$ cat src/rtl/test_usart_pkg.sv
// test_usart_pkg: shared constants, FSM state types and parity helper for the test_usart block.
package test_usart_pkg;
    localparam int BIT_CYCLES_DEF = 8;
    localparam int FRAME_BITS = 11;

    typedef enum logic [1:0] {TX_ARMED, TX_SEND, TX_DONE} tx_state_t;
    typedef enum logic [2:0] {RX_IDLE, RX_START, RX_DATA, RX_PARITY, RX_STOP} rx_state_t;

    function automatic logic even_par(input logic [7:0] d);
        return ^d;
    endfunction
endpackage

$ cat src/rtl/usart_rx.sv
// usart_rx: frame receiver with input synchronizer, own phase counter and mid-bit sampling.
//   clk    system clock
//   rst_n  asynchronous active-low reset
//   clr    synchronous receiver clear (idles the FSM, drops ready and perr)
//   rx     serial input, idle high
//   data   last correctly framed byte
//   perr   parity mismatch of the last accepted frame
//   ready  a frame has been accepted since the last clear
module usart_rx import test_usart_pkg::*; #(
    parameter int BIT_CYCLES = BIT_CYCLES_DEF
) (
    input  logic       clk,
    input  logic       rst_n,
    input  logic       clr,
    input  logic       rx,
    output logic [7:0] data,
    output logic       perr,
    output logic       ready
);
    localparam int CW = $clog2(BIT_CYCLES);
    rx_state_t st, st_nx;
    logic s1, rs, par, mid, full;
    logic [CW-1:0] pc;
    logic [2:0] idx;
    logic [7:0] sh;
    assign mid = pc == CW'(BIT_CYCLES / 2 - 1);
    assign full = pc == CW'(BIT_CYCLES - 1);
    always_ff @(posedge clk or negedge rst_n)
        if (!rst_n) st <= RX_IDLE;
        else st <= st_nx;
    always_comb begin
        st_nx = st;
        case (st)
            RX_IDLE:   st_nx = rs ? RX_IDLE : RX_START;
            RX_START:  st_nx = !mid ? RX_START : rs ? RX_IDLE : RX_DATA;
            RX_DATA:   st_nx = (full && idx == 3'd7) ? RX_PARITY : RX_DATA;
            RX_PARITY: st_nx = full ? RX_STOP : RX_PARITY;
            RX_STOP:   st_nx = full ? RX_IDLE : RX_STOP;
            default:   st_nx = RX_IDLE;
        endcase
        if (clr) st_nx = RX_IDLE;
    end
    // pc restarts at the start-bit centre so later samples land mid-bit on each wrap
    always_ff @(posedge clk or negedge rst_n)
        if (!rst_n) begin
            s1 <= 1'b1;
            rs <= 1'b1;
            pc <= '0;
            idx <= '0;
            sh <= '0;
            par <= 1'b0;
            data <= '0;
            perr <= 1'b0;
            ready <= 1'b0;
        end else begin
            s1 <= rx;
            rs <= s1;
            pc <= (clr || st == RX_IDLE || (st == RX_START && mid)) ? '0 : pc + 1'b1;
            if (st == RX_IDLE) idx <= '0;
            if (st == RX_DATA && full) begin
                sh <= {rs, sh[7:1]};
                idx <= idx + 3'd1;
            end
            if (st == RX_PARITY && full) par <= rs;
            if (clr) begin
                ready <= 1'b0;
                perr <= 1'b0;
            end else if (st == RX_STOP && full && rs) begin
                data <= sh;
                perr <= par != even_par(sh);
                ready <= 1'b1;
            end
        end
endmodule

$ cat config.mk
export PLATFORM = ihp-sg13g2
export DESIGN_NAME = usart_rx
export DESIGN_NICKNAME = d
export VERILOG_FILES = /design/src/rtl/test_usart_pkg.sv /design/src/rtl/usart_rx.sv
export SDC_FILE = /design/constraint.sdc
export NUM_CORES = 1
export LEC_CHECK = 0
export BUFFER_PORTS_ARGS = -buffer_cell sg13g2_buf_2
export CORE_MARGIN = 22
export CORE_UTILIZATION = 51
export DETAILED_ROUTE_END_ITERATION = 8
export GPL_TIMING_DRIVEN = 0
export PLACE_DENSITY = 0.84
export SLEW_MARGIN = 20
export SYNTH_ARGS = -nofsm -noshare
export SYNTH_HDL_FRONTEND = slang
export SYNTH_SLANG_ARGS = --single-unit
$ cat constraint.sdc
create_clock -name clk -period 1 [get_ports clk]
set_input_delay 0.15 -clock clk [delete_from_list [all_inputs] [get_ports clk]]
set_output_delay 0.15 -clock clk [all_outputs]
set_load 0.02 [all_outputs]
==> impl_metrics.csv, run 1 <==
group,metric,value,unit
sta,layout_setup_ws,-0.0334,ns
clock_network,cts_inserted_buffers,9,
sta,setup_viol,8,
critical_path,critPathKind,"reg2reg",
routing,vias_per_cell,6.04,
clock_network,insertion_delay,0.22,ns
logic_synthesis,netlist_area,2390,um2
logic_synthesis,syn_area_per_cell,21.7,um2
grt,grt_max_degree,9,
clock_network,cts.clk_slew.worst_paths,0.05,ns
place,hpwl,2690,um
grt,antenna_found_initial,0,
routing,first_pass_iters,4,
logic_synthesis,yosysSeqAreaShare,61.5,%
sta,finalHoldViolations,0,
grt,grt_overflow,0,
sta,drv_fanout,0,
critical_path,r2r_end,"data[2]",
sta,slew_headroom,89.0,%
layout,fin_area,2880,um2
layout,num-nets-final,161,
floorplanning,ios,14,
logic_synthesis,yosys.cell_types.count,20,
sta,max_freq,968,MHz
critical_path,critPathLaunchType,"register",
pwr,clkPwrFrac,22.3,%
clock_network,cts.sinks,30,
hold_path,worst_hold_startpoint,"rx",
floorplanning,initial_utilization,54.6,%
floorplanning,core_area,4380,um2
run,max_cap_viol_count,0,
critical_path,setup.worst_path.start,"pc[2]",
layout,final_layout_size_suffix_gt1_share,26.3,%
outcome,failed_checks,"negative setup slack",
place,place_area,2570,um2
sta,period_needed,1.03,ns
pwr,ir_drop,5.97,mV
pwr,p_leak,110,nW
critical_path,path_cells,"and3_1, nand4_1, buf_4, nor2_2, buf_8, mux2_1",
routing,drcViolationCount,0,
floorplanning,die-width,112,um
pwr,p_seq_share,75.3,%
clock_network,h-tree-depth,3,
clock_network,max-clock-path-buffers,2,
pwr,power_switching,0.309,mW
hold_path,holdPathEnd,"s1",
layout,fillers,207,
layout,diodes,0,
routing,drt_iter0_drc,50,
sta,rsz0062_at_grt,"yes",
critical_path,reg2regPathDepth,6,
logic_synthesis,yosysWarnings,1,
logic_synthesis,syn_nets,114,
critical_path,ff2ff_setup_slack,-0.03,ns
place,io_buffers,13,
floorplanning,nWellTaps,0,
pwr,finalPower,2.17,mW
grt,grt_usage,4.60,%
grt,grt_pass1_vias,1023,
pwr,sw_frac_of_total,14.3,%
place,dp_slack,-0.332,ns
layout,area_delta_synth_final,20.6,%
place,place_congestion,0.473,
sta,worstMarginPinSlew,0.277,ns
logic_synthesis,netlist_instances,110,
clock_network,cts_root_buf,"buf_2",
critical_path,required,1.10,ns
critical_path,cp_max_fo,8,
clock_network,cts_hold_buffers,0,
clock_network,cts_tree,"done",
floorplanning,fp.dieH,112,um
sta,final_max_slew_viol_count,0,
hold_path,worst_hold_path_type,"in2reg",
floorplanning,dieArea,12700,um2
critical_path,cp_slowest_cell,"dfrbpq_2",
floorplanning,row_count,17,
hold_path,min_path_cells,2,
sta,fin_skew,0.0108,ns
layout,fin_util,65.9,%
routing,wirelength,4070,um
pwr,comb_power_share,2.5,%
grt,grt_first_pass_wirelength,6180,um
outcome,status,"complete, but fails checks",
routing,antenna_left,0,
pwr,power_density,751,nW/um2
critical_path,crit_arrival,1.13,ns
routing,via_count,966,
logic_synthesis,synth_seq_cells,30,
sta,min_period_over_period,103,%
critical_path,cp-end-kind,"register",
routing,wire_per_inst,25.4,um
critical_path,slowest_delay,0.21,ns
critical_path,r2r-start,"pc[2]",
pwr,p_int,1.86,mW
## through the flow
step,cells,TNS [ns],hold slack (ns)
after floorplan,110,-0.688,0.184
after global placement,123,-2.88,0.185
after detailed placement,130,-4.53,0.187
after CTS,152,0,0.0188
after global routing,160,-0.716,0.00530
final,160,-0.185,0.0296
## placed cells by master, fill, tap and decap left out, drive strengths merged, types with 3 or more instances in the layout
master	count
mux2	17
a22oi	3
o21ai	3
xnor2	9
dfrbpq	30
nor3	8
a21oi	7
nor2	7
inv	11
nand2	4
buf	50
## cell usage after synthesis
cell | number | share of area [%]
nand2b_1 | 2 | 0.76
xor2_1 | 2 | 1.2
nand3b_1 | 2 | 1.1
o21ai_1 | 3 | 1.1
and3_1 | 1 | 0.53
nor3_1 | 8 | 3.0
or2_1 | 1 | 0.38
nor2_1 | 6 | 1.8
mux2_1 | 17 | 13
xnor2_1 | 9 | 5.5
buf_2 | 1 | 0.38
dfrbpq_1 | 30 | 61
buf_1 | 1 | 0.30
inv_1 | 9 | 2.0
a21oi_1 | 7 | 2.7
nor2_2 | 1 | 0.46
nor4_2 | 1 | 0.91
nand2_1 | 4 | 1.2
a22oi_1 | 3 | 1.4
nand4_1 | 2 | 0.91
## what timing repair did
action / CTS / global route
gates cloned: 0 / 0
setup endpoints to repair: 19 / 17
setup buffers: 8 / 8
resized for setup: 7 / 6
pin swaps: 4 / 3
## cells by family after synthesis
| group | count (synthesis) | share of synthesized area, % |
|---|---|---|
| xor gates and xnor gates | 11 | 6.68 |
| muxes | 17 | 12.9 |
| AOI/OAI and AO/OA | 13 | 5.15 |
| DFF | 30 | 61.5 |
| buffers and inverters | 11 | 2.73 |
| and+or+nand+nor | 28 | 11.1 |
## sequential cells by signal, indices dropped and copies added (netlist names)
name	count
data	8
idx	3
par	1
pc	3
perr	1
ready	1
rs	1
s1	1
sh	8
st	3
## worst max-delay path: cells and delay by family (launching register included)
kind	cells	cell delay (ns)
muxes	1	0.16
DFF	1	0.21
buffers and inverters	2	0.22
and+or+nand+nor	3	0.32
## routing by layer
metal   wire [um]  GRT usage, %  vias up
Metal1          -             -      498
Metal2       2340          12.8      439
Metal3       1610          6.43       29
Metal4        118             0        0
Metal5          0             0        -
## power by group through the flow
| stage | Combinational (mW) | Sequential, mW | Clock, mW |
|---|---|---|---|
| floorplan | 0.0169 | 1.65 | 0 |
| global placement | 0.0376 | 1.65 | 0 |
| detailed placement | 0.0460 | 1.65 | 0 |
| CTS | 0.0465 | 1.63 | 0.496 |
| global route | 0.0588 | 1.63 | 0.536 |
| finish | 0.0535 | 1.63 | 0.482 |
## worst max path at each step
stage | to | depth (start not counted)
5_1_grt | data[3] | 6
3_5_place_dp | sh[4] | 5
4_1_cts | data[2] | 6
6_report | data[2] | 6
2_1_floorplan | data[0] | 4
3_3_place_gp | data[6] | 4
## layout make-up
class                           instances  area [um2]  area share (%)
Sequential cell                        30        1480            51.3
Multi-Input combinational cell         69         871            30.2
Timing Repair Buffer                   36         348            12.1
Clock buffer                           12         103            3.58
Inverter                                9        49.0            1.70
Buffer                                  2        21.8           0.755
Clock inverter                          2        10.9           0.377
Note: power is estimated with default switching activity, not from simulation.
==> run 2, diff against run 1 <==
Settings changed: PLACE_DENSITY 0.84 to 0.76, REMOVE_ABC_BUFFERS set to 1.
==> run 2 against run 1 <==
The flow still finishes with violations (negative setup slack). Worst setup slack gained 0.021 ns. Utilization down 0.50 points. Sequential share of layout area is 0.39 points higher. Highest routed layer unchanged. Clock-buffer cell count fell by 3.
==> impl_metrics.csv, run 2 (synthesis gave the netlist of run 1 again) <==
group,metric,value,unit
floorplanning,dieArea,12700,um2
critical_path,slowest_delay,0.21,ns
routing,wirelength,4010,um
critical_path,crit_arrival,1.13,ns
floorplanning,fp.dieH,112,um
pwr,p_leak,113,nW
sta,setup_viol,7,
sta,period_needed,1.01,ns
critical_path,critPathLaunchType,"register",
hold_path,worst_hold_path_type,"in2reg",
pwr,ir_drop,4.76,mV
routing,via_count,990,
critical_path,critPathKind,"reg2reg",
layout,reg_top3,"data (8), sh (8)",
layout,layout_commonest_cell,"buf_2",
place,place_congestion,0.484,
grt,grt_first_pass_wirelength,6250,um
place,dp_slack,-0.297,ns
outcome,status,"complete, but fails checks",
sta,fin_skew,0.00826,ns
sta,rsz0062_at_grt,"yes",
routing,antenna_left,0,
floorplanning,ios,14,
grt,grt_usage,4.75,%
grt,antenna_found_initial,0,
critical_path,cp-end-kind,"register",
critical_path,required,1.12,ns
layout,area_delta_synth_final,19.7,%
floorplanning,nWellTaps,0,
outcome,failed_checks,"negative setup slack",
sta,finalHoldViolations,0,
clock_network,cts_tree,"done",
layout,layout_common_cells,"buf_2, dfrbpq_1, buf_1",
sta,setup_tns,-0.0290,ns
critical_path,setup.worst_path.start,"pc[0]",
routing,wire_per_inst,25.4,um
floorplanning,die-width,112,um
clock_network,cts_root_buf,"buf_2",
sta,hold_ws,0.0597,ns
routing,drt_iter0_drc,65,
sta,final_max_slew_viol_count,0,
sta,min_period_over_period,101,%
floorplanning,initial_utilization,54.6,%
place,io_buffers,13,
clock_network,cts.sinks,30,
routing,first_pass_iters,4,
grt,grt_pass1_vias,966,
sta,slew_headroom,89.3,%
critical_path,cp_slowest_cell,"dfrbpq_2",
layout,final_layout_size_suffix_gt1_share,25.9,%
place,hpwl,2710,um
hold_path,worst_hold_startpoint,"clr",
floorplanning,row_count,17,
clock_network,cts.clk_slew.worst_paths,0.05,ns
grt,grt_max_degree,9,
clock_network,h-tree-depth,3,
run,max_cap_viol_count,0,
grt,grt_overflow,0,
clock_network,cts_inserted_buffers,9,
sta,max_freq,988,MHz
critical_path,cp_max_fo,8,
layout,num-nets-final,162,
layout,diodes,0,
pwr,power_density,743,nW/um2
routing,drcViolationCount,0,
sta,layout_setup_ws,-0.0121,ns
sta,drv_fanout,0,
place,place_area,2550,um2
critical_path,r2r-start,"pc[0]",
routing,vias_per_cell,6.27,
clock_network,max-clock-path-buffers,2,
floorplanning,core_area,4380,um2
layout,fin_area,2860,um2
critical_path,path_cells,"and3_1, nand4_1, buf_2, nor2_2, buf_8, mux2_1",
sta,worstMarginPinSlew,0.269,ns
clock_network,insertion_delay,0.24,ns
run 2: per-stage QoR:
stage	total power [mW]	instances	utilization [%]
after detailed placement	1.70	129	58.2
after global routing	2.19	158	65.4
after floorplan	1.67	108	-
after global placement	1.69	121	56.9
final	2.13	158	65.4
after CTS	2.14	149	63.2
run 2: path summary, 6_finish.rpt:
| path | endpoint | slack (ns) | cells past startpoint |
|---|---|---|---|
| max | data[6] | -0.01 | 6 |
| min | st[2] | 0.06 | 2 |
| max reg2reg | data[6] | -0.01 | 6 |
| min reg2reg | rs | 0.20 | 0 |
| max in group asynchronous | data[0] | 0.49 | 3 |
| min in group asynchronous | data[5] | 0.41 | 3 |
run 2: routing by layer:
| metal | wire, um | GRT usage (%) |
|---|---|---|
| Metal2 | 2130 | 13.3 |
| Metal3 | 1610 | 6.37 |
| Metal4 | 269 | 0.231 |
| Metal5 | 0 | 0 |
run 2: layout make-up:
type / instances / area, um2
Inverter: 9 / 49.0
Multi-Input combinational cell: 69 / 880
Clock buffer: 9 / 81.6
Fill cell: 206 / 1520
Clock inverter: 2 / 10.9
Timing Repair Buffer: 39 / 361
Sequential cell: 30 / 1480
run 2: power breakdown:
part           switching (mW)  total [mW]  internal, mW
clock                   0.261       0.443         0.182
combinational          0.0328      0.0502        0.0174
sequential            0.00775        1.63          1.63
run 2: repair_timing:
item | in CTS | in global routing
resized for setup | 10 | 4
hold buffers | 0 | 1
setup buffers | 9 | 8
endpoints found under the hold margin | 0 | 1
pin swaps | 7 | 8
setup endpoints to repair | 21 | 21
run 2: worst max-delay path, delay by kind of cell (launching register included):
family | cells | cell delay (ns)
buffers and inverters | 2 | 0.22
flip-flops | 1 | 0.21
AND/OR/NAND/NOR | 3 | 0.30
multiplexers | 1 | 0.16
==> run 3, diff against run 2 <==
Settings changed: ABC_AREA set to 1, CORE_UTILIZATION 51 to 52, PLACE_DENSITY 0.76 to 0.77.
==> run 3 against run 2 <==
The flow still finishes with violations (negative setup slack). Clock-buffer cell count unchanged. Largest cell class unchanged. Flip-flop and latch count is the same. Utilization about the same. Highest routed layer unchanged. Critical endpoint is now data[0]. Design area is 8.2% higher. First-iteration DRC count rose by 11%. Routed wire length is 9.2% higher.
==> impl_metrics.csv, run 3 <==
group,metric,value,unit
layout,regArea,1480,um2
pwr,finalPower,2.35,mW
grt,grt_overflow,0,
logic_synthesis,netlist_area,2530,um2
critical_path,path_cells,"nand2_2, nor2b_2, nand3b_1, nor2_2, buf_8, buf_16, mux2_2",
pwr,power_density,758,nW/um2
critical_path,cp_slowest_cell,"dfrbpq_2",
sta,layout_setup_ws,-0.0581,ns
grt,grt_usage,4.87,%
sta,rsz0062_at_grt,"yes",
logic_synthesis,synth_ff_type,"dfrbpq_1",
clock_network,insertion_delay,0.22,ns
floorplanning,ios,14,
clock_network,cts_tree,"done",
clock_network,cts_inserted_buffers,9,
layout,stdcell_count,195,
pwr,p_seq_share,70.1,%
routing,wire_per_inst,22.5,um
grt,antenna_found_initial,0,
place,dp_slack,-0.496,ns
critical_path,critPathLaunchType,"register",
layout,area_delta_synth_final,22.5,%
sta,drv_fanout,0,
run,max_cap_viol_count,0,
sta,fin_skew,0.00801,ns
critical_path,crit_arrival,1.16,ns
clock_network,cts.sinks,30,
sta,min_period_over_period,106,%
floorplanning,die-width,114,um
floorplanning,row_count,18,
layout,diodes,0,
pwr,clkPwrFrac,26.9,%
floorplanning,dieArea,12900,um2
logic_synthesis,synth_compound_area_share,9.62,%
outcome,status,"complete, but fails checks",
layout,reg_top3,"data (8), sh (8)",
pwr,comb_power_share,3.0,%
logic_synthesis,synth_most_common_cell,"dfrbpq_1",
logic_synthesis,synth_seq_cells,30,
routing,wirelength,4380,um
sta,finalHoldViolations,0,
critical_path,path_delay_family,"simple AND/OR/NAND/NOR gates",
routing,drcViolationCount,0,
routing,first_pass_iters,4,
layout,multiInputGateArea,938,um2
floorplanning,initial_utilization,53.4,%
place,placed_cells,168,
floorplanning,core_area,4740,um2
critical_path,path_buf_inv,2,
pwr,p_int,2.00,mW
place,hpwl,2830,um
clock_network,cts.clk_slew.worst_paths,0.04,ns
sta,worstMarginPinSlew,0.239,ns
grt,grt_pass1_vias,1085,
sta,max_freq,945,MHz
routing,antenna_left,0,
critical_path,required,1.10,ns
logic_synthesis,muxShareOfSynthArea,0.790,%
logic_synthesis,synth_top_area_cell,"dfrbpq_1",
layout,layout_common_cells,"dfrbpq_1, nand2_1, inv_1",
sta,period_needed,1.06,ns
logic_synthesis,synth-simple-area-share,20.3,%
logic_synthesis,synth_xor_area_share,5.17,%
sta,slew_headroom,90.5,%
logic_synthesis,yosysWarnings,1,
floorplanning,fp.dieH,114,um
grt,grt_first_pass_wirelength,6510,um
layout,fillers,223,
routing,vias_per_cell,6.04,
critical_path,cp-end-kind,"register",
sta,final_max_slew_viol_count,0,
logic_synthesis,yosys.cell_types.count,23,
sta,setup_viol,5,
layout,layout_commonest_cell,"dfrbpq_1",
outcome,failed_checks,"negative setup slack",
critical_path,cp_max_fo,8,
logic_synthesis,yosysTopAreaCellShare,58.1,%
place,place_congestion,0.473,
pwr,ir_drop,6.04,mV
clock_network,h-tree-depth,3,
logic_synthesis,yosysSeqAreaShare,58.1,%
layout,num-nets-final,199,
place,io_buffers,13,
pwr,p_leak,124,nW
critical_path,slowest_delay,0.20,ns
logic_synthesis,syn_area_per_cell,17.1,um2
clock_network,cts_hold_buffers,0,
critical_path,critPathKind,"reg2reg",
routing,via_count,1177,
routing,drt_iter0_drc,72,
clock_network,max-clock-path-buffers,2,
layout,final_layout_size_suffix_gt1_share,26.7,%
grt,grt_max_degree,9,
logic_synthesis,synth_comb_area_leader,"simple AND/OR/NAND/NOR gates",
pwr,sw_frac_of_total,15.0,%
floorplanning,nWellTaps,0,
hold_path,worst_hold_path_type,"in2reg",
logic_synthesis,synth_commonest_cells,"dfrbpq_1, nand2_1, inv_1",
logic_synthesis,synth_area_leaders,"dfrbpq_1, nand2_1, inv_1",
clock_network,cts_root_buf,"buf_4",
pwr,power_switching,0.352,mW
logic_synthesis,netlist_instances,148,
## run 3: changes by cell type after synthesis, moves of 4 or more
cell	before	now
inv_1	9	20
nor2_1	6	13
nor4_1	0	4
nand2_1	4	22
xnor2_1	9	5
mux2_1	17	0
nand3_1	0	5
a21oi_1	7	12
o21ai_1	3	10
## run 3: layout make-up
cell class              count  area share [%]
flip-flops and latches     30            47.7
multi-input cells          95            30.3
clock inverters             2           0.351
inverters                  20            3.98
clock buffers               9            4.22
repair buffers             39            13.5
## run 3: logic make-up after synthesis
| family | count (synthesis) |
|---|---|
| simple gates | 60 |
| mux | 1 |
| compound gates | 25 |
| flops | 30 |
| buf+inv | 23 |
| xor+xnor | 9 |
## run 3: worst paths after layout
kind	start	endpoint	slack (ns)	cells after the start
setup reg to reg	pc[0]	data[0]	-0.06	7
hold reg to reg	s1	rs	0.19	0
min in group asynchronous	rst_n	data[2]	0.42	3
max in group asynchronous	rst_n	sh[6]	0.49	3
hold / removal	rx	s1	0.04	2
setup / recovery	pc[0]	data[0]	-0.06	7
## run 3: repair_timing
item,4_1_cts,5_1_grt
hold endpoints to repair,0,0
setup buffers,12,9
gates resized for setup,15,16
endpoints found under the setup margin,18,20
pin swaps,3,6
## run 3: metrics by stage
stage               utilization [%]  setup TNS, ns  cell area [um2]  hold slack, ns
floorplan                         -         -0.387             2490           0.184
global placement               55.0          -3.63             2600           0.184
detailed placement             56.5          -3.34             2680           0.185
CTS                            62.6        -0.0419             2970          0.0356
global route                   65.4          -1.09             3100          0.0235
finish                         65.4         -0.117             3100          0.0421
## run 3: power by group through the flow
stage	Combinational, mW	Clock, mW	Sequential (mW)
CTS	0.0712	0.631	1.65
detailed placement	0.0704	0	1.66
global route	0.0777	0.692	1.65
global placement	0.0643	0	1.66
floorplan	0.0221	0	1.67
finish	0.0704	0.631	1.65
## run 3: routing by layer
metal	up-vias	track usage [%]	wire (um)
Metal1	598	-	-
Metal2	533	13.7	2460
Metal3	46	6.73	1690
Metal4	0	0	229
Metal5	-	0	0
